## src/rtl/adder_arbiter_if.sv

```systemverilog
// Requester/consumer side of the shared adder: per-requester valid/ready with packed operands,
// plus one registered, stallable response port.
interface adder_arbiter_if #(
  parameter int NREQ  = 4,
  parameter int WIDTH = 32
);
  logic [NREQ-1:0]       req_valid;
  logic [NREQ-1:0]       req_ready;
  logic [NREQ*WIDTH-1:0] req_a;
  logic [NREQ*WIDTH-1:0] req_b;
  logic [NREQ-1:0]       req_sub;
  logic                  rsp_valid;
  logic                  rsp_ready;
  logic [1:0]            rsp_id;
  logic [WIDTH-1:0]      rsp_sum;
  logic                  rsp_cout;
  logic                  rsp_ovf;

  modport master (
    output req_valid, req_a, req_b, req_sub, rsp_ready,
    input  req_ready, rsp_valid, rsp_id, rsp_sum, rsp_cout, rsp_ovf
  );

  modport slave (
    input  req_valid, req_a, req_b, req_sub, rsp_ready,
    output req_ready, rsp_valid, rsp_id, rsp_sum, rsp_cout, rsp_ovf
  );
endinterface

```

## src/rtl/adder_arbiter.sv

```systemverilog
// Round-robin arbiter sharing one WIDTH-bit add/subtract datapath among NREQ requesters,
// with a single registered response slot that can drain and refill on the same edge.
//
// state | meaning
// EMPTY | response slot free, rsp_valid=0
// FULL  | response slot holds a result, rsp_valid=1
module adder_arbiter #(
  parameter int NREQ  = 4,
  parameter int WIDTH = 32
) (
  input logic            clk,
  input logic            rst_n,
  adder_arbiter_if.slave bus
);
  localparam int IDW = 2;

  typedef enum logic {EMPTY, FULL} state_t;

  state_t           state;
  logic [IDW-1:0]   ptr;
  logic             grant_en;
  logic             found;
  logic             xfer;
  logic [IDW-1:0]   gid;
  logic [WIDTH-1:0] op_a;
  logic [WIDTH-1:0] op_b;
  logic [WIDTH-1:0] op_b_eff;
  logic             op_sub;
  logic [WIDTH-1:0] sum;
  logic             cout;
  logic             ovf;

  logic [IDW-1:0]   rsp_id_q;
  logic [WIDTH-1:0] rsp_sum_q;
  logic             rsp_cout_q;
  logic             rsp_ovf_q;

  // Pointer arithmetic wraps naturally because NREQ is a power of two (4).
  always_comb begin
    found = 1'b0;
    gid   = ptr;
    for (int k = 0; k < NREQ; k++) begin
      if (!found && bus.req_valid[ptr + IDW'(k)]) begin
        found = 1'b1;
        gid   = ptr + IDW'(k);
      end
    end
  end

  assign grant_en      = rst_n & ((state == EMPTY) | bus.rsp_ready);
  assign xfer          = grant_en & found;
  assign bus.req_ready = xfer ? (NREQ'(1) << gid) : '0;

  always_comb begin
    op_a     = bus.req_a[int'(gid)*WIDTH +: WIDTH];
    op_b     = bus.req_b[int'(gid)*WIDTH +: WIDTH];
    op_sub   = bus.req_sub[gid];
    op_b_eff = op_sub ? ~op_b : op_b;
    {cout, sum} = {1'b0, op_a} + {1'b0, op_b_eff} + {{WIDTH{1'b0}}, op_sub};
    ovf = (op_a[WIDTH-1] == op_b_eff[WIDTH-1]) & (sum[WIDTH-1] != op_a[WIDTH-1]);
  end

  always_ff @(posedge clk or negedge rst_n) begin
    if (!rst_n) begin
      state      <= EMPTY;
      ptr        <= '0;
      rsp_id_q   <= '0;
      rsp_sum_q  <= '0;
      rsp_cout_q <= 1'b0;
      rsp_ovf_q  <= 1'b0;
    end else if (xfer) begin
      state      <= FULL;
      ptr        <= gid + IDW'(1);
      rsp_id_q   <= gid;
      rsp_sum_q  <= sum;
      rsp_cout_q <= cout;
      rsp_ovf_q  <= ovf;
    end else if (state == FULL && bus.rsp_ready) begin
      state <= EMPTY;
    end
  end

  assign bus.rsp_valid = (state == FULL);
  assign bus.rsp_id    = rsp_id_q;
  assign bus.rsp_sum   = rsp_sum_q;
  assign bus.rsp_cout  = rsp_cout_q;
  assign bus.rsp_ovf   = rsp_ovf_q;
endmodule

```

## src/flat_wrapper.sv

```systemverilog
// flat-port wrapper written by rule: the top's interface ports become plain ports
module adder_arbiter_flat 
#(
  parameter int NREQ  = 4,
  parameter int WIDTH = 32
)
  (clk, rst_n, bus_req_valid, bus_req_a, bus_req_b, bus_req_sub, bus_rsp_ready, bus_req_ready, bus_rsp_valid, bus_rsp_id, bus_rsp_sum, bus_rsp_cout, bus_rsp_ovf);
  adder_arbiter_if #(.NREQ(NREQ), .WIDTH(WIDTH)) bus_i ();
  input logic clk;
  input logic rst_n;
  input wire logic [$bits(bus_i.req_valid)-1:0] bus_req_valid;
  input wire logic [$bits(bus_i.req_a)-1:0] bus_req_a;
  input wire logic [$bits(bus_i.req_b)-1:0] bus_req_b;
  input wire logic [$bits(bus_i.req_sub)-1:0] bus_req_sub;
  input wire logic [$bits(bus_i.rsp_ready)-1:0] bus_rsp_ready;
  output wire logic [$bits(bus_i.req_ready)-1:0] bus_req_ready;
  output wire logic [$bits(bus_i.rsp_valid)-1:0] bus_rsp_valid;
  output wire logic [$bits(bus_i.rsp_id)-1:0] bus_rsp_id;
  output wire logic [$bits(bus_i.rsp_sum)-1:0] bus_rsp_sum;
  output wire logic [$bits(bus_i.rsp_cout)-1:0] bus_rsp_cout;
  output wire logic [$bits(bus_i.rsp_ovf)-1:0] bus_rsp_ovf;
  assign bus_i.req_valid = bus_req_valid;
  assign bus_i.req_a = bus_req_a;
  assign bus_i.req_b = bus_req_b;
  assign bus_i.req_sub = bus_req_sub;
  assign bus_i.rsp_ready = bus_rsp_ready;
  assign bus_req_ready = bus_i.req_ready;
  assign bus_rsp_valid = bus_i.rsp_valid;
  assign bus_rsp_id = bus_i.rsp_id;
  assign bus_rsp_sum = bus_i.rsp_sum;
  assign bus_rsp_cout = bus_i.rsp_cout;
  assign bus_rsp_ovf = bus_i.rsp_ovf;
  adder_arbiter #(.NREQ(NREQ), .WIDTH(WIDTH)) u_core (.clk(clk), .rst_n(rst_n), .bus(bus_i));
endmodule
```

## config.mk

```make
export PLATFORM = ihp-sg13g2
export DESIGN_NAME = adder_arbiter_flat
export DESIGN_NICKNAME = d
export VERILOG_FILES = /design/src/rtl/adder_arbiter_if.sv /design/src/rtl/adder_arbiter.sv /design/src/flat_wrapper.sv
export SDC_FILE = /design/constraint.sdc
export NUM_CORES = 1
export LEC_CHECK = 0
export BUFFER_PORTS_ARGS = -buffer_cell sg13g2_buf_2
export CORE_MARGIN = 20
export CORE_UTILIZATION = 35
export DETAILED_ROUTE_END_ITERATION = 6
export SYNTH_ARGS = -nofsm -noshare
export SYNTH_HDL_FRONTEND = slang
export SYNTH_SLANG_ARGS = --single-unit
export TNS_END_PERCENT = 20
```

## constraint.sdc

```tcl
create_clock -name clk -period 3 [get_ports clk]
set_input_delay 0.45 -clock clk [delete_from_list [all_inputs] [get_ports clk]]
set_output_delay 0.45 -clock clk [all_outputs]
set_load 0.03 [all_outputs]
```

## ihp-sg13g2_excerpts/config.mk

```make
# Some lines of ihp-sg13g2/config.mk
# The design's config.mk overrides what is set with ?=.
export DONT_USE_CELLS += \
sg13g2_lgcp_1 \
sg13g2_sighold \
sg13g2_slgcp_1 \
sg13g2_dfrbp_2
export MIN_ROUTING_LAYER    ?= Metal2
export MAX_ROUTING_LAYER    ?= Metal5
```

## ihp-sg13g2_excerpts/tech.lef

```lef
# Some lines of ihp-sg13g2/lef/sg13g2_tech.lef
LAYER Metal2
  TYPE ROUTING ;
  DIRECTION VERTICAL ;
  PITCH 0.48 ;
  WIDTH 0.20 ;
END Metal2
LAYER Metal3
  TYPE ROUTING ;
  DIRECTION HORIZONTAL ;
  PITCH 0.42 ;
  WIDTH 0.20 ;
END Metal3
LAYER Metal4
  TYPE ROUTING ;
  DIRECTION VERTICAL ;
  PITCH 0.48 ;
  WIDTH 0.20 ;
END Metal4
LAYER Metal5
  TYPE ROUTING ;
  DIRECTION HORIZONTAL ;
  PITCH 0.42 ;
  WIDTH 0.20 ;
END Metal5
# Some lines of ihp-sg13g2/lef/sg13g2_stdcell.lef
SITE CoreSite
  CLASS CORE ;
  SIZE 0.48 BY 3.78 ;
END CoreSite
```

## ihp-sg13g2_excerpts/setRC.tcl

```tcl
# Some lines of ihp-sg13g2/setRC.tcl
# kohm/um and pF/um, for estimates until the routed wires are extracted.
set_layer_rc -layer Metal2 -resistance 2.53519E-03 -capacitance 1.69121E-04
set_layer_rc -layer Metal3 -resistance 1.54329E-03 -capacitance 1.82832E-04
set_layer_rc -layer Metal4 -resistance 6.31424E-04 -capacitance 1.66454E-04
set_layer_rc -layer Metal5 -resistance 6.84051E-04 -capacitance 8.57431E-05
set_wire_rc -signal -resistance 2.07259E-03 -capacitance 1.73072E-04
set_wire_rc -clock -resistance 2.48603E-03 -capacitance 1.44812E-04
```

## ihp-sg13g2_excerpts/cells.lib

```liberty
/* An excerpt, not the whole library; the values are those that the flow read. It holds, for a
   selection of cell families, the type with the most instances after synthesis of the first run. It
   also covers part of the worst setup path after layout of the first run. Delay tables are given
   for some arcs of that path, cut to the rows and columns near its slews and loads. Of an arc's
   conditions, only those that set its delay on the path are kept. The other tables are samples, cut
   to their first index points. Everything else is left out. */
/* ihp-sg13g2/lib/sg13g2_stdcell_typ_1p20V_25C.lib */
library (sg13g2_stdcell_typ_1p20V_25C) {
  delay_model : table_lookup;
  capacitive_load_unit (1,pf);
  leakage_power_unit : "1pW";
  time_unit : "1ns";
  voltage_unit : "1V";
  nom_temperature : 25;
  nom_voltage : 1.2;
  operating_conditions (sg13g2_stdcell_typ_1p20V_25C) {
    process : 1;
    temperature : 25;
    voltage : 1.2;
  }
  power_lut_template (POWER_7x7ds1) {
    variable_1 : input_transition_time;
    variable_2 : total_output_net_capacitance;
  }
  lu_table_template (TIMING_DELAY_7x7ds1) {
    variable_1 : input_net_transition;
    variable_2 : total_output_net_capacitance;
  }
  cell (sg13g2_a22oi_1) {
    area : 10.8486;
    pin (Y) {
      direction : "output";
      function : "!((A1*A2)+(B1*B2))";
      max_capacitance : 0.3;
      timing () {
        related_pin : "A1";
        timing_sense : negative_unate;
        timing_type : combinational;
        when : "(A2 * B1)";
        cell_fall (TIMING_DELAY_7x7ds1) {
          index_1 ("0.0186, 0.0966, 0.174");
          index_2 ("0.001, 0.0234");
          values ( \
            "0.0444888, 0.13967", \
            "0.0760862, 0.181709", \
            "0.0964667, 0.219119" \
          );
        }
      }
    }
    pin (A1) {
      direction : "input";
      capacitance : 0.00310361;
      rise_capacitance : 0.00308057;
      fall_capacitance : 0.00312665;
    }
    pin (A2) {
      direction : "input";
      capacitance : 0.00309569;
      rise_capacitance : 0.00314706;
      fall_capacitance : 0.00304433;
    }
    pin (B1) {
      direction : "input";
      capacitance : 0.00303787;
      rise_capacitance : 0.00317505;
      fall_capacitance : 0.0029007;
    }
    pin (B2) {
      direction : "input";
      capacitance : 0.00301539;
      rise_capacitance : 0.00307879;
      fall_capacitance : 0.002952;
    }
  }
  cell (sg13g2_buf_2) {
    area : 9.072;
    pin (X) {
      direction : "output";
      function : "A";
      max_capacitance : 0.6;
      timing () {
        related_pin : "A";
        timing_sense : positive_unate;
        timing_type : combinational;
        cell_fall (TIMING_DELAY_7x7ds1) {
          index_1 ("0.0186, 0.0966");
          index_2 ("0.001, 0.0468, 0.078");
          values ( \
            "0.0610477, 0.122568, 0.157706", \
            "0.0973287, 0.160149, 0.195372" \
          );
        }
      }
    }
    pin (A) {
      direction : "input";
      capacitance : 0.00261926;
      rise_capacitance : 0.002663;
      fall_capacitance : 0.00257552;
    }
  }
  cell (sg13g2_mux2_1) {
    area : 18.144;
    pin (X) {
      direction : "output";
      function : "(!S*A0)+(S*A1)";
      max_capacitance : 0.3;
      timing () {
        related_pin : "S";
        timing_sense : negative_unate;
        timing_type : combinational;
        when : "(A0 * !A1)";
        cell_fall (TIMING_DELAY_7x7ds1) {
          index_1 ("0.0186, 0.0966");
          index_2 ("0.001, 0.0234");
          values ( \
            "0.138607, 0.204684", \
            "0.171992, 0.237997" \
          );
        }
      }
    }
    pin (A0) {
      direction : "input";
      capacitance : 0.00278055;
      rise_capacitance : 0.00282301;
      fall_capacitance : 0.00273808;
    }
    pin (A1) {
      direction : "input";
      capacitance : 0.00288461;
      rise_capacitance : 0.0029269;
      fall_capacitance : 0.00284232;
    }
    pin (S) {
      direction : "input";
      capacitance : 0.00505031;
      rise_capacitance : 0.00509659;
      fall_capacitance : 0.00500403;
    }
  }
  cell (sg13g2_nand2_1) {
    area : 7.2576;
    cell_leakage_power : 81.2456;
    pin (Y) {
      direction : "output";
      function : "!(A*B)";
      max_capacitance : 0.3;
    }
    pin (A) {
      direction : "input";
      capacitance : 0.00288593;
      rise_capacitance : 0.00292764;
      fall_capacitance : 0.00284422;
    }
    pin (B) {
      direction : "input";
      capacitance : 0.00297812;
      rise_capacitance : 0.00309603;
      fall_capacitance : 0.0028602;
    }
  }
  cell (sg13g2_nand3b_1) {
    area : 12.7008;
    pin (Y) {
      direction : "output";
      function : "!(!A_N*B*C)";
      max_capacitance : 0.3;
      timing () {
        related_pin : "A_N";
        timing_sense : positive_unate;
        timing_type : combinational;
        cell_rise (TIMING_DELAY_7x7ds1) {
          index_1 ("0.0186, 0.0966, 0.174");
          index_2 ("0.001, 0.0234");
          values ( \
            "0.0549079, 0.1195", \
            "0.088347, 0.153572", \
            "0.109583, 0.17525" \
          );
        }
      }
    }
    pin (A_N) {
      direction : "input";
      capacitance : 0.00222256;
      rise_capacitance : 0.00225252;
      fall_capacitance : 0.00219259;
    }
    pin (B) {
      direction : "input";
      capacitance : 0.00297309;
      rise_capacitance : 0.00307879;
      fall_capacitance : 0.00286738;
    }
    pin (C) {
      direction : "input";
      capacitance : 0.00298984;
      rise_capacitance : 0.00311115;
      fall_capacitance : 0.00286853;
    }
  }
  cell (sg13g2_o21ai_1) {
    area : 9.072;
    cell_leakage_power : 126.64;
    pin (Y) {
      direction : "output";
      function : "!((A1+A2)*B1)";
      max_capacitance : 0.3;
      timing () {
        related_pin : "A2";
        timing_sense : negative_unate;
        timing_type : combinational;
        cell_fall (TIMING_DELAY_7x7ds1) {
          index_1 ("0.0966, 0.174, 0.3294");
          index_2 ("0.001, 0.0234");
          values ( \
            "0.0625656, 0.168741", \
            "0.0752713, 0.197652", \
            "0.0903018, 0.244209" \
          );
        }
      }
      internal_power () {
        related_pin : "B1";
        rise_power (POWER_7x7ds1) {
          index_1 ("0.0186, 0.0966");
          index_2 ("0.001, 0.0234, 0.039");
          values ( \
            "0.00172614, 0.00224959, 0.00224182", \
            "0.00156982, 0.00200902, 0.00204874" \
          );
        }
      }
    }
    pin (A1) {
      direction : "input";
      capacitance : 0.00337155;
      rise_capacitance : 0.00346418;
      fall_capacitance : 0.00327892;
    }
    pin (A2) {
      direction : "input";
      capacitance : 0.0033406;
      rise_capacitance : 0.00352754;
      fall_capacitance : 0.00315366;
    }
    pin (B1) {
      direction : "input";
      capacitance : 0.00320963;
      rise_capacitance : 0.00329962;
      fall_capacitance : 0.00311964;
    }
  }
  cell (sg13g2_xnor2_1) {
    area : 14.5152;
    cell_leakage_power : 194.767;
    pin (Y) {
      direction : "output";
      function : "!(A^B)";
      max_capacitance : 0.3;
      internal_power () {
        related_pin : "B";
        rise_power (POWER_7x7ds1) {
          index_1 ("0.0186, 0.0966");
          index_2 ("0.001, 0.0234");
          values ( \
            "0.00795466, 0.0079216", \
            "0.00761747, 0.00777512" \
          );
        }
      }
    }
    pin (A) {
      direction : "input";
      capacitance : 0.00562179;
      rise_capacitance : 0.00565498;
      fall_capacitance : 0.0055886;
    }
    pin (B) {
      direction : "input";
      capacitance : 0.00508831;
      rise_capacitance : 0.00510961;
      fall_capacitance : 0.00506701;
    }
  }
}
```

==> Word-level counts from Yosys, hierarchy flattened <==
Cells that the tools add are included.
{ "totals": {"reg_bits": 39, "word_cells": 57, "in_bits": 267} }
{ "classes": {"shift": 3, "order_cmp": 5, "addsub": 6, "n_bitwise": 6, "n_reduce_logical": 8, "n_eq_ne": 2, "muxes": 21} }
{ "op_table": {"columns": ["operator", "count"], "rows": [
  ["$shiftx A128 B8 Y32", 2],
  ["$add A32 B32 Y33", 1],
  ["$add A33 B1 Y33", 1],
  ["$mux W32", 1],
  ["$not A32 Y32", 1],
  ["$lt A2 B3 Y1 const B", 5],
  ["$mux W1", 11],
  ["$bmux W1 S2", 5],
  ["$mux W2", 3],
  ["$add A2 B1 Y2 const B", 2],
  ["$add A2 B2 Y2 const B", 2],
  ["$logic_and A1 B1 Y1", 4],
  ["$mux W4", 1],
  ["$shl A1 B2 Y4 const A", 1],
  ["$and A1 B1 Y1", 3],
  ["$logic_not A1 Y1", 3],
  ["$reduce_bool A2 Y1", 1],
  ["$eq A1 B1 Y1", 1],
  ["$ne A1 B1 Y1", 1],
  ["$not A1 Y1", 1],
  ["$or A1 B1 Y1", 1]
]} }

==> Depth between registers and ports, before layout <==
Gate-level depths: netlist of the first run.
{ "logic_depth": {"depth_word": 19, "ltp_mapped": 24, "mapped_depth_nobuf": 17} }

==> Worst setup path after synthesis of the first run <==
OpenSTA, ideal clock, no wires.
{ "synth_timing": {"path_type": "input to register", "from": "input bus_req_valid[3]", "to": "register u_core.rsp_ovf_q, in the netlist u_core.bus.rsp_ovf", "stages": 20, "arrival_ns": 3.090, "setup_slack_ns": -0.218, "required_time_ns": 2.872, "path_buffers": 3, "path_cell_list": "or3_1 -> and4_1 -> buf_4 -> nor2_2 -> mux4_1 -> buf_8 -> xnor2_1 -> a221oi_1 -> nand3b_1 -> buf_4 -> a21o_2 -> a221oi_1 -> a221oi_1 -> o21ai_1 -> o21ai_1 -> o21ai_1 -> a22oi_1 -> a21oi_2 -> mux2_1 -> o21ai_1"} }
{ "synth_between": {"elab_chain_len": 19, "elab_cells_between_ends": 33, "classes_between": "add/sub (2); eq/ne (2); shift (2); mux (18); bitwise (3); reduce/logical (6)"} }
{ "synth_lines": {"columns": ["item", "line", "text"], "rows": [
  ["start: declaration", "flat_wrapper.sv:11", "input wire logic [$bits(bus_i.req_valid)-1:0] bus_req_valid;"],
  ["$bmux W1 S2", "adder_arbiter.sv:43", "if (!found && bus.req_valid[ptr + IDW'(k)]) begin"],
  ["$mux W1 (implied by the code)", "adder_arbiter.sv:43", null],
  ["$mux W1", "adder_arbiter.sv:43", null],
  ["$logic_not A1 Y1", "adder_arbiter.sv:43", null],
  ["$logic_and A1 B1 Y1", "adder_arbiter.sv:43", null],
  ["$mux W1", "adder_arbiter.sv:43", null],
  ["$logic_not A1 Y1", "adder_arbiter.sv:43", null],
  ["$logic_and A1 B1 Y1", "adder_arbiter.sv:43", null],
  ["[3 not listed]", null, null],
  ["$mux W2", "adder_arbiter.sv:43", null],
  ["$shiftx A128 B8 Y32 / $bmux W1 S2 (equally long branches)", "adder_arbiter.sv:56, adder_arbiter.sv:57", null],
  ["$not A32 Y32 / $mux W1 (equally long branches)", "adder_arbiter.sv:58, adder_arbiter.sv:57", null],
  ["$mux W32", "adder_arbiter.sv:58", "op_b_eff = op_sub ? ~op_b : op_b;"],
  ["$add A32 B32 Y33", "adder_arbiter.sv:59", "{cout, sum} = {1'b0, op_a} + {1'b0, op_b_eff} + {{WIDTH{1'b0}}, op_sub};"],
  ["$add A33 B1 Y33", "adder_arbiter.sv:59", null],
  ["$ne A1 B1 Y1", "adder_arbiter.sv:60", "ovf = (op_a[WIDTH-1] == op_b_eff[WIDTH-1]) & (sum[WIDTH-1] != op_a[WIDTH-1]);"],
  ["$and A1 B1 Y1", "adder_arbiter.sv:60", null],
  ["end signal: assignment", "adder_arbiter.sv:77", "rsp_ovf_q <= ovf;"],
  ["end: declaration", "adder_arbiter.sv:36", "logic rsp_ovf_q;"]
]} }
Parallel ways exist; a longest one is shown, timed or not. The select of a mux whose other input is x is not followed.
A chain may end at the register's enable or synchronous reset.

==> Worst setup path after layout of the first run <==
Same ends and word-level chain as after synthesis.

==> Use of the excerpt's cells after synthesis of the first run <==
{ "synth_cells_by_type": {"columns": ["cell", "count", "area_um2"], "rows": [
  ["nand2_1", 86, 624.2],
  ["xnor2_1", 84, 1219.3],
  ["o21ai_1", 83, 753.0],
  ["buf_2", 14, 127.0],
  ["a22oi_1", 12, 130.2],
  ["mux2_1", 6, 108.9],
  ["nand3b_1", 2, 25.4],
  ["other types (26)", 463, 7939.8],
  ["all cells", 750, 10927.7]
]} }

==> Cell delays on the worst setup path of the routed design of the first run <==
Loads are pin plus wire capacitance. Wire resistance can move a delay away from a plain table lookup.
{ "layout_path_start": {"path_type": "input to register", "port_arrival_ns": 0.4500} }
{ "layout_path_arcs": {"columns": ["cell", "arc", "edges", "input_wire_delay_ns", "input_slew_ns", "output_load_pF", "arc_delay_ns"], "rows": [
  ["buf_8", "A->X", "rise->rise", 0.0001, 0.0002, 0.0217, 0.0550],
  ["nand3b_1", "A_N->Y", "rise->rise", 0.0003, 0.0230, 0.0073, 0.0749],
  ["nand4_1", "D->Y", "rise->fall", 0.0000, 0.0537, 0.0116, 0.1796],
  ["nand2_2", "A->Y", "fall->rise", 0.0002, 0.1588, 0.0161, 0.0824],
  ["buf_2", "A->X", "rise->rise", 0.0002, 0.0652, 0.0167, 0.1026],
  ["mux4_1", "S0->X", "rise->fall", 0.0003, 0.0455, 0.0120, 0.2481],
  ["xnor2_1", "A->Y", "fall->rise", 0.0001, 0.0650, 0.0178, 0.1717],
  ["buf_1", "A->X", "rise->rise", 0.0001, 0.1748, 0.0038, 0.1122],
  ["a221oi_1", "B2->Y", "rise->fall", 0.0000, 0.0313, 0.0128, 0.1052],
  ["nand3b_1", "A_N->Y", "fall->fall", 0.0002, 0.1187, 0.0119, 0.1801],
  ["a21o_2", "A1->X", "fall->fall", 0.0002, 0.1227, 0.0107, 0.1709],
  ["a221oi_1", "A2->Y", "fall->rise", 0.0002, 0.0414, 0.0032, 0.1476],
  ["buf_2", "A->X", "rise->rise", 0.0000, 0.1104, 0.0146, 0.1190],
  ["a221oi_1", "B2->Y", "rise->fall", 0.0004, 0.0432, 0.0036, 0.0705],
  ["buf_2", "A->X", "fall->fall", 0.0000, 0.0759, 0.0135, 0.1046],
  ["o21ai_1", "A1->Y", "fall->rise", 0.0004, 0.0342, 0.0095, 0.1325],
  ["o21ai_1", "A2->Y", "rise->fall", 0.0001, 0.1272, 0.0039, 0.0821],
  ["buf_2", "A->X", "fall->fall", 0.0000, 0.0455, 0.0168, 0.0946],
  ["o21ai_1", "A2->Y", "fall->rise", 0.0005, 0.0382, 0.0065, 0.1049],
  ["a22oi_1", "A1->Y", "rise->fall", 0.0000, 0.1032, 0.0093, 0.1175],
  ["a21oi_2", "A2->Y", "fall->rise", 0.0000, 0.0961, 0.0164, 0.1256],
  ["mux2_1", "S->X", "rise->fall", 0.0003, 0.0946, 0.0050, 0.1830],
  ["o21ai_1", "A2->Y", "fall->rise", 0.0000, 0.0408, 0.0021, 0.0746]
]} }
{ "layout_capture": {"arrival_ns": 3.2929, "required_time_ns": 3.0491, "setup_slack_ns": -0.2438} }

==> results of run 1 <==
## timing repair
item	in CTS	in global routing
setup endpoints to repair	11	19
pin swaps	25	25
gates resized for setup	26	32
setup buffers	70	14
gates cloned	0	0
## synthesized netlist by cell type
| library cell | count |
|---|---|
| nor2_1 | 33 |
| nand4_1 | 3 |
| buf_8 | 6 |
| o21ai_1 | 83 |
| xnor2_1 | 84 |
| inv_1 | 45 |
| nor4_1 | 5 |
| nand3b_1 | 2 |
| a21oi_2 | 2 |
| and3_1 | 5 |
| nand3_1 | 26 |
| nand2_1 | 86 |
| nand2_2 | 1 |
| nor2_2 | 1 |
| and2_1 | 18 |
| and4_1 | 4 |
| a21oi_1 | 42 |
| mux4_1 | 72 |
| a21o_1 | 11 |
| buf_1 | 32 |
| mux2_1 | 6 |
| nand2b_1 | 30 |
| a21o_2 | 1 |
| dfrbpq_1 | 39 |
| or3_1 | 4 |
| nor3_1 | 20 |
| a221oi_1 | 13 |
| buf_2 | 14 |
| or2_1 | 15 |
| nor2b_1 | 19 |
| a22oi_1 | 12 |
| buf_4 | 10 |
| xor2_1 | 6 |
## final cells by class
type	instances	area share [%]
Inverter	45	1.48
Multi-Input combinational cell	604	49.6
Sequential cell	39	11.6
Clock buffer	9	1.28
Timing Repair Buffer	660	36.1
Clock inverter	1	0.0329
## cells by family after synthesis
| logic type | count (synthesis) | synth area share, % |
|---|---|---|
| AND/OR/NAND/NOR | 272 | 21.3 |
| AO/OA/AOI/OAI | 164 | 15.0 |
| buffers and inverters | 107 | 8.15 |
| XOR/XNOR | 90 | 12.0 |
| multiplexers | 78 | 26.1 |
| flip-flops | 39 | 17.5 |
## through the flow
stage / util (%) / std cells
after floorplan: - / 750
after detailed placement: 50.3 / 1268
after CTS: 53.2 / 1347
after global routing: 54.0 / 1358
final: 54.0 / 1358
after global placement: 50.3 / 1266
## layout by cell type, fill, tap and decap left out, drive strengths merged
cell type / n
a22oi: 12
mux2: 6
o21ai: 83
dfrbpq: 39
nand4: 3
nor2b: 19
and2: 18
inv: 46
nor3: 20
buf: 669
or2: 15
nor4: 5
mux4: 72
a21oi: 44
xnor2: 84
and3: 5
nand3: 26
nand2: 87
or3: 4
nand3b: 2
a21o: 12
and4: 4
a221oi: 13
nand2b: 30
xor2: 6
nor2: 34
## path summary, 6_finish.rpt
kind | slack [ps] | start | endpoint
worst max-delay path | -240 | bus_req_valid[3] | u_core.bus.rsp_ovf$_DFFE_PN0P_
worst min-delay path | 280 | u_core.bus.rsp_sum[24]$_DFFE_PN0P_ | u_core.bus.rsp_sum[24]$_DFFE_PN0P_
worst max register to register | -180 | u_core.ptr[0]$_DFFE_PN0P_ | u_core.bus.rsp_ovf$_DFFE_PN0P_
worst min register to register | 280 | u_core.bus.rsp_sum[24]$_DFFE_PN0P_ | u_core.bus.rsp_sum[24]$_DFFE_PN0P_
max in group asynchronous | 1650 | rst_n | u_core.bus.rsp_sum[1]$_DFFE_PN0P_
min in group asynchronous | 550 | rst_n | u_core.bus.rsp_sum[19]$_DFFE_PN0P_
## sequential cells by signal (all words and copies together), names as in the netlist
name / count
u_core.bus.rsp_sum: 32
u_core.bus.rsp_id: 2
u_core.ptr: 2
u_core.bus.rsp_cout: 1
u_core.bus.rsp_ovf: 1
u_core.bus.rsp_valid: 1
## per-layer routing
metal   vias up  track usage [%]
Metal5        -                0
Metal4        0            0.206
Metal3      180             15.8
Metal2     3382             23.8
Metal1     3996                -
## worst min-delay path: stages, from the launching register on
cell      delay [ps]
dfrbpq_1         170
nand2_1           40
o21ai_1           40
==> impl_results.md, run 1 <==
* Status: complete, but fails checks
* Tmin final at 3240 ps
* First-pass GRT wire length at 53,200 um
* Leading area contributor after synthesis: mux4_1
* Clk buf depth at 2
* Max-fanout violation count at 0
* Routed length on Metal4 at 1080 um
* Iter 0 DRT Violations at 398
* CTS Buf Count at 9
* Crit-path cells: buf_8 -> nand3b_1 -> nand4_1 -> nand2_2 -> buf_2 -> mux4_1 -> xnor2_1 -> buf_1 -> a221oi_1 -> nand3b_1 -> a21o_2 -> a221oi_1 -> buf_2 -> a221oi_1 -> buf_2 -> o21ai_1 -> o21ai_1 -> buf_2 -> o21ai_1 -> a22oi_1 -> a21oi_2 -> mux2_1 -> o21ai_1
* Worst Path Required at 3050 ps
* Metal3 WL at 16,100 um
* Crit path largest cell delay at 250 ps
* DR top layer: Metal4
* Synth Cell Area at 10,900 sq um
* Diodes inserted at 0
* Later-pin clock latency in the skew report at 170 ps
* DRC at 0
* Post-DP Area at 15,400 sq um
* I/O pin count at 308
* TritonRoute pass-1 iters at 4
* # rows at 46
* Mapped Nets at 1,017
* Hold-fix buffers, CTS at 0
* DP Worst Slack at -505 ps
* Nets at 1,626
* Violated checks: setup timing
* Slew margin rel. at 87.3%
* DRT antenna net count at 0
* TritonCTS clock tree: done
* Initial core utilization at 35.7%
* DP Wirelength at 30,100 um
* Post-route worst setup slack at -244 ps
* IO Port Bufs at 307
* Vias in the first global route at 7,859
* Register area at 1910 sq um
* H-Tree Level Count at 3
* Root Buffer: buf_8
* Die X-Extent at 217 um
* # clock sinks at 39
* Critical path's top delay family: compound AO/OA/AOI/OAI gates
* Share of layout cells above drive strength 1 at 29.5%
* Clock transition at path regs at 30 ps
* Tightest Hold Check Type: flop to flop
* Final Wtd Congestion at 0.630
* Post-synthesis sequential area ratio at 17.5%
* CP endpoint kind: flop
* Clock skew at 3.15 ps
* Pin count of the biggest net entering global routing at 9
* Synth top area share at 25.1%
* Via count at 7,558
* # fillers at 1,803
* Distinct cells, synth at 33
* Vias per Instance at 5.57
* Synthesis Warnings at 1
* Fin area at 16,500 sq um
* Worst-margin pin slew at 317 ps
* Syn_area_per_cell at 14.6 sq um
* Fin. Hold Viols at 0
* #FFs+latches synth at 39
* Synth Instances at 750
* Largest cells by area after synthesis: mux4_1, dfrbpq_1, xnor2_1
* R2R cell count at 22
* Area of the multi-input gates at 8200 sq um
* Crit path max fanout at 6
* Stages on worst setup path at 23
* Setup TNS at -1690 ps
* Die Ht at 217 um
* Total die area at 47,000 sq um
* Tapcell count at 0
* Setup-failing EPs final at 12
* Tcrit/Tclk final at 108%
* Core footprint at 30,600 sq um
* Syn-to-layout area delta at 51.3%
* Worst path arrival time at 3290 ps
* Worst path buffer plus inverter count at 6
* RSZ-0062 raised after global routing: true
* Kind of critical path: input port to flop
* Crit-path slowest cell: mux4_1
* Detailed Route WL at 35,700 um
* Grt ovf at 0
* Final Slew Violations at 0
* Total GRT Usage at 9.73%
* Max Cap Violations at 0
* F_max at 308 MHz
* CP startpoint kind: input port
* Hold path depth at 2
* Wl on Metal2 at 18,500 um
* Hold slack at 279 ps
* Initial antenna violation count at 0
* Drt wl/cell at 26.3 um
Power of run 1 is not shown: default switching activity piles up to over one toggle a cycle in this logic, so the estimate is an artifact.
==> inputs of run 2 (changes only) <==
CORE_ASPECT_RATIO = 1.2   (was unset)
PLACE_DENSITY = 0.68   (was unset)
==> impl_results.md, run 2 (synthesis gave the netlist of run 1 again) <==
* DP Worst Slack at -399 ps (+106 ps)
* Max Cap Violations at 0 (unchanged)
* Final Wtd Congestion at 0.599 (-4.9%)
* CP startpoint kind: input port
* IO Port Bufs at 307 (unchanged)
* DR top layer: Metal4
* CP endpoint kind: flop
* Nets at 1,588 (-2.3%)
* Tmin final at 3170 ps (-76.9 ps)
* Initial antenna violation count at 0 (unchanged)
* Worst path arrival time at 3210 ps (-80 ps)
* Vias in the first global route at 7,488 (-4.7%)
* Die X-Extent at 201 um (-7.1%)
* Final Slew Violations at 0 (unchanged)
* Later-pin clock latency in the skew report at 180 ps (about the same)
* Violated checks: setup timing
* Root Buffer: buf_8
* Grt ovf at 0 (unchanged)
* Commonest non-fill, non-tap cell in the layout: buf_2
* # clock sinks at 39 (unchanged)
* DRC at 0 (unchanged)
* Share of layout cells above drive strength 1 at 28.8% (-0.74 points)
* Worst Path Required at 3050 ps (about the same)
* Detailed Route WL at 34,400 um (-3.7%)
* Initial core utilization at 36.0% (+0.28 points)
* Fin. Hold Viols at 0 (unchanged)
* Post-route worst setup slack at -167 ps (+76.9 ps)
* Tcrit/Tclk final at 106% (-2.6 points)
* Syn-to-layout area delta at 47.7%
* DP Wirelength at 30,200 um (+0.31%)
* Max reg flops at 32 (unchanged)
* Core footprint at 30,400 sq um (-0.78%)
* TritonCTS clock tree: done
* H-Tree Level Count at 3 (unchanged)
* Total GRT Usage at 9.36% (-0.37 points)
* Clk buf depth at 2 (unchanged)
* Max-fanout violation count at 0 (unchanged)
* Diodes inserted at 0 (unchanged)
* Vias per Instance at 5.54 (-0.37%)
* I/O pin count at 308 (unchanged)
* Total die area at 47,000 sq um (+0.13%)
* Most frequent cells in the layout: buf_2, buf_1, nand2_1, xnor2_1, o21ai_1
* Drt wl/cell at 26.0 um (-0.95%)
* Tightest Hold Check Type: flop to flop
* Non-Filler Instances at 1,320 (-2.8%)
* Routed length on Metal4 at 1010 um (-6.1%)
* F_max at 316 MHz (+2.4%)
* Pin count of the biggest net entering global routing at 9 (unchanged)
* Clock transition at path regs at 30 ps (about the same)
* TritonRoute pass-1 iters at 4 (unchanged)
* Crit path max fanout at 8 (+2)
* RSZ-0062 raised after global routing: true
* Tapcell count at 0 (unchanged)
* Wl on Metal2 at 17,600 um (-5.0%)
* # fillers at 1,830 (+1.5%)
* First-pass GRT wire length at 50,600 um (-4.8%)
* # rows at 50 (+8.7%)
* Setup-failing EPs final at 5 (-7)
* CTS Buf Count at 9 (unchanged)
* Metal3 WL at 15,800 um (-2.2%)
* Slew margin rel. at 86.5% (-0.81 points)
* Clock skew at 2.63 ps (-0.528 ps)
* Status: complete, but fails checks
* Kind of critical path: input port to flop
* Via count at 7,319 (-3.2%)
* Worst-margin pin slew at 338 ps (+20.3 ps)
* Placed Cells at 1,272 (+0.32%)
* Die Ht at 234 um (+7.8%)
* DRT antenna net count at 0 (unchanged)
* Iter 0 DRT Violations at 327 (-18%)
==> run 2: changes by cell type in the layout (fill, tap and decap cells not counted), sizes merged <==
cell and change:
buf -38
==> run 2: layout make-up <==
type                            count  area (sq um)  share of cell area (%)
Multi-Input combinational cell    604          8180                    50.7
Timing Repair Buffer              622          5590                    34.6
Sequential cell                    39          1910                    11.8
Inverter                           45           245                    1.52
Clock buffer                        9           212                    1.31
Clock inverter                      1          5.44                  0.0337
==> run 2: layer usage <==
layer	up-vias	track usage [%]
Metal4	0	0.306
Metal5	-	0
Metal2	3239	22.3
Metal1	3923	-
Metal3	157	15.5
==> run 2: path summary, 6_finish.rpt <==
| check | start | end | slack [ps] | cells past startpoint |
|---|---|---|---|---|
| worst max-delay path | bus_req_valid[2] | u_core.bus.rsp_ovf$_DFFE_PN0P_ | -170 | 24 |
| worst min-delay path | u_core.bus.rsp_sum[12]$_DFFE_PN0P_ | u_core.bus.rsp_sum[12]$_DFFE_PN0P_ | 280 | 2 |
| worst max register to register | u_core.ptr[0]$_DFFE_PN0P_ | u_core.bus.rsp_ovf$_DFFE_PN0P_ | -80 | 23 |
| worst min register to register | u_core.bus.rsp_sum[12]$_DFFE_PN0P_ | u_core.bus.rsp_sum[12]$_DFFE_PN0P_ | 280 | 2 |
| max in group asynchronous | rst_n | u_core.bus.rsp_sum[1]$_DFFE_PN0P_ | 1560 | 5 |
| min in group asynchronous | rst_n | u_core.bus.rsp_sum[13]$_DFFE_PN0P_ | 740 | 2 |
==> run 2: timing repair <==
item                       4_1_cts  5_1_grt
gates cloned                     0        0
setup buffers                   27       12
setup endpoints to repair        9       13
resized for setup               19       13
pin swaps                       26       24
hold buffers                     0        0
==> run 2: critical path, stage by stage <==
cell	delay, ps
buf_16	60
nor2b_2	80
o21ai_1	120
and3_2	210
buf_8	110
buf_16	90
buf_16	80
mux4_1	260
xnor2_1	170
or3_1	200
nand2_2	50
buf_2	80
nand4_1	110
nand3_1	70
a221oi_1	50
buf_2	110
o21ai_1	120
o21ai_1	110
buf_1	100
o21ai_1	90
a22oi_1	110
a21oi_2	130
mux2_1	190
o21ai_1	70
==> run 2: metrics by stage <==
stage                     instance area, sq um  utilization (%)  hold slack (ps)  setup TNS [ps]
after floorplan                          10900                -              325            -417
after global placement                   15400             50.8              271           -2130
after detailed placement                 15400             50.8              276           -3090
after CTS                                16000             52.7              284            -286
after global routing                     16100             53.1              292           -2360
final                                    16100             53.1              278            -702
Power of run 2 is left out for the same reason.
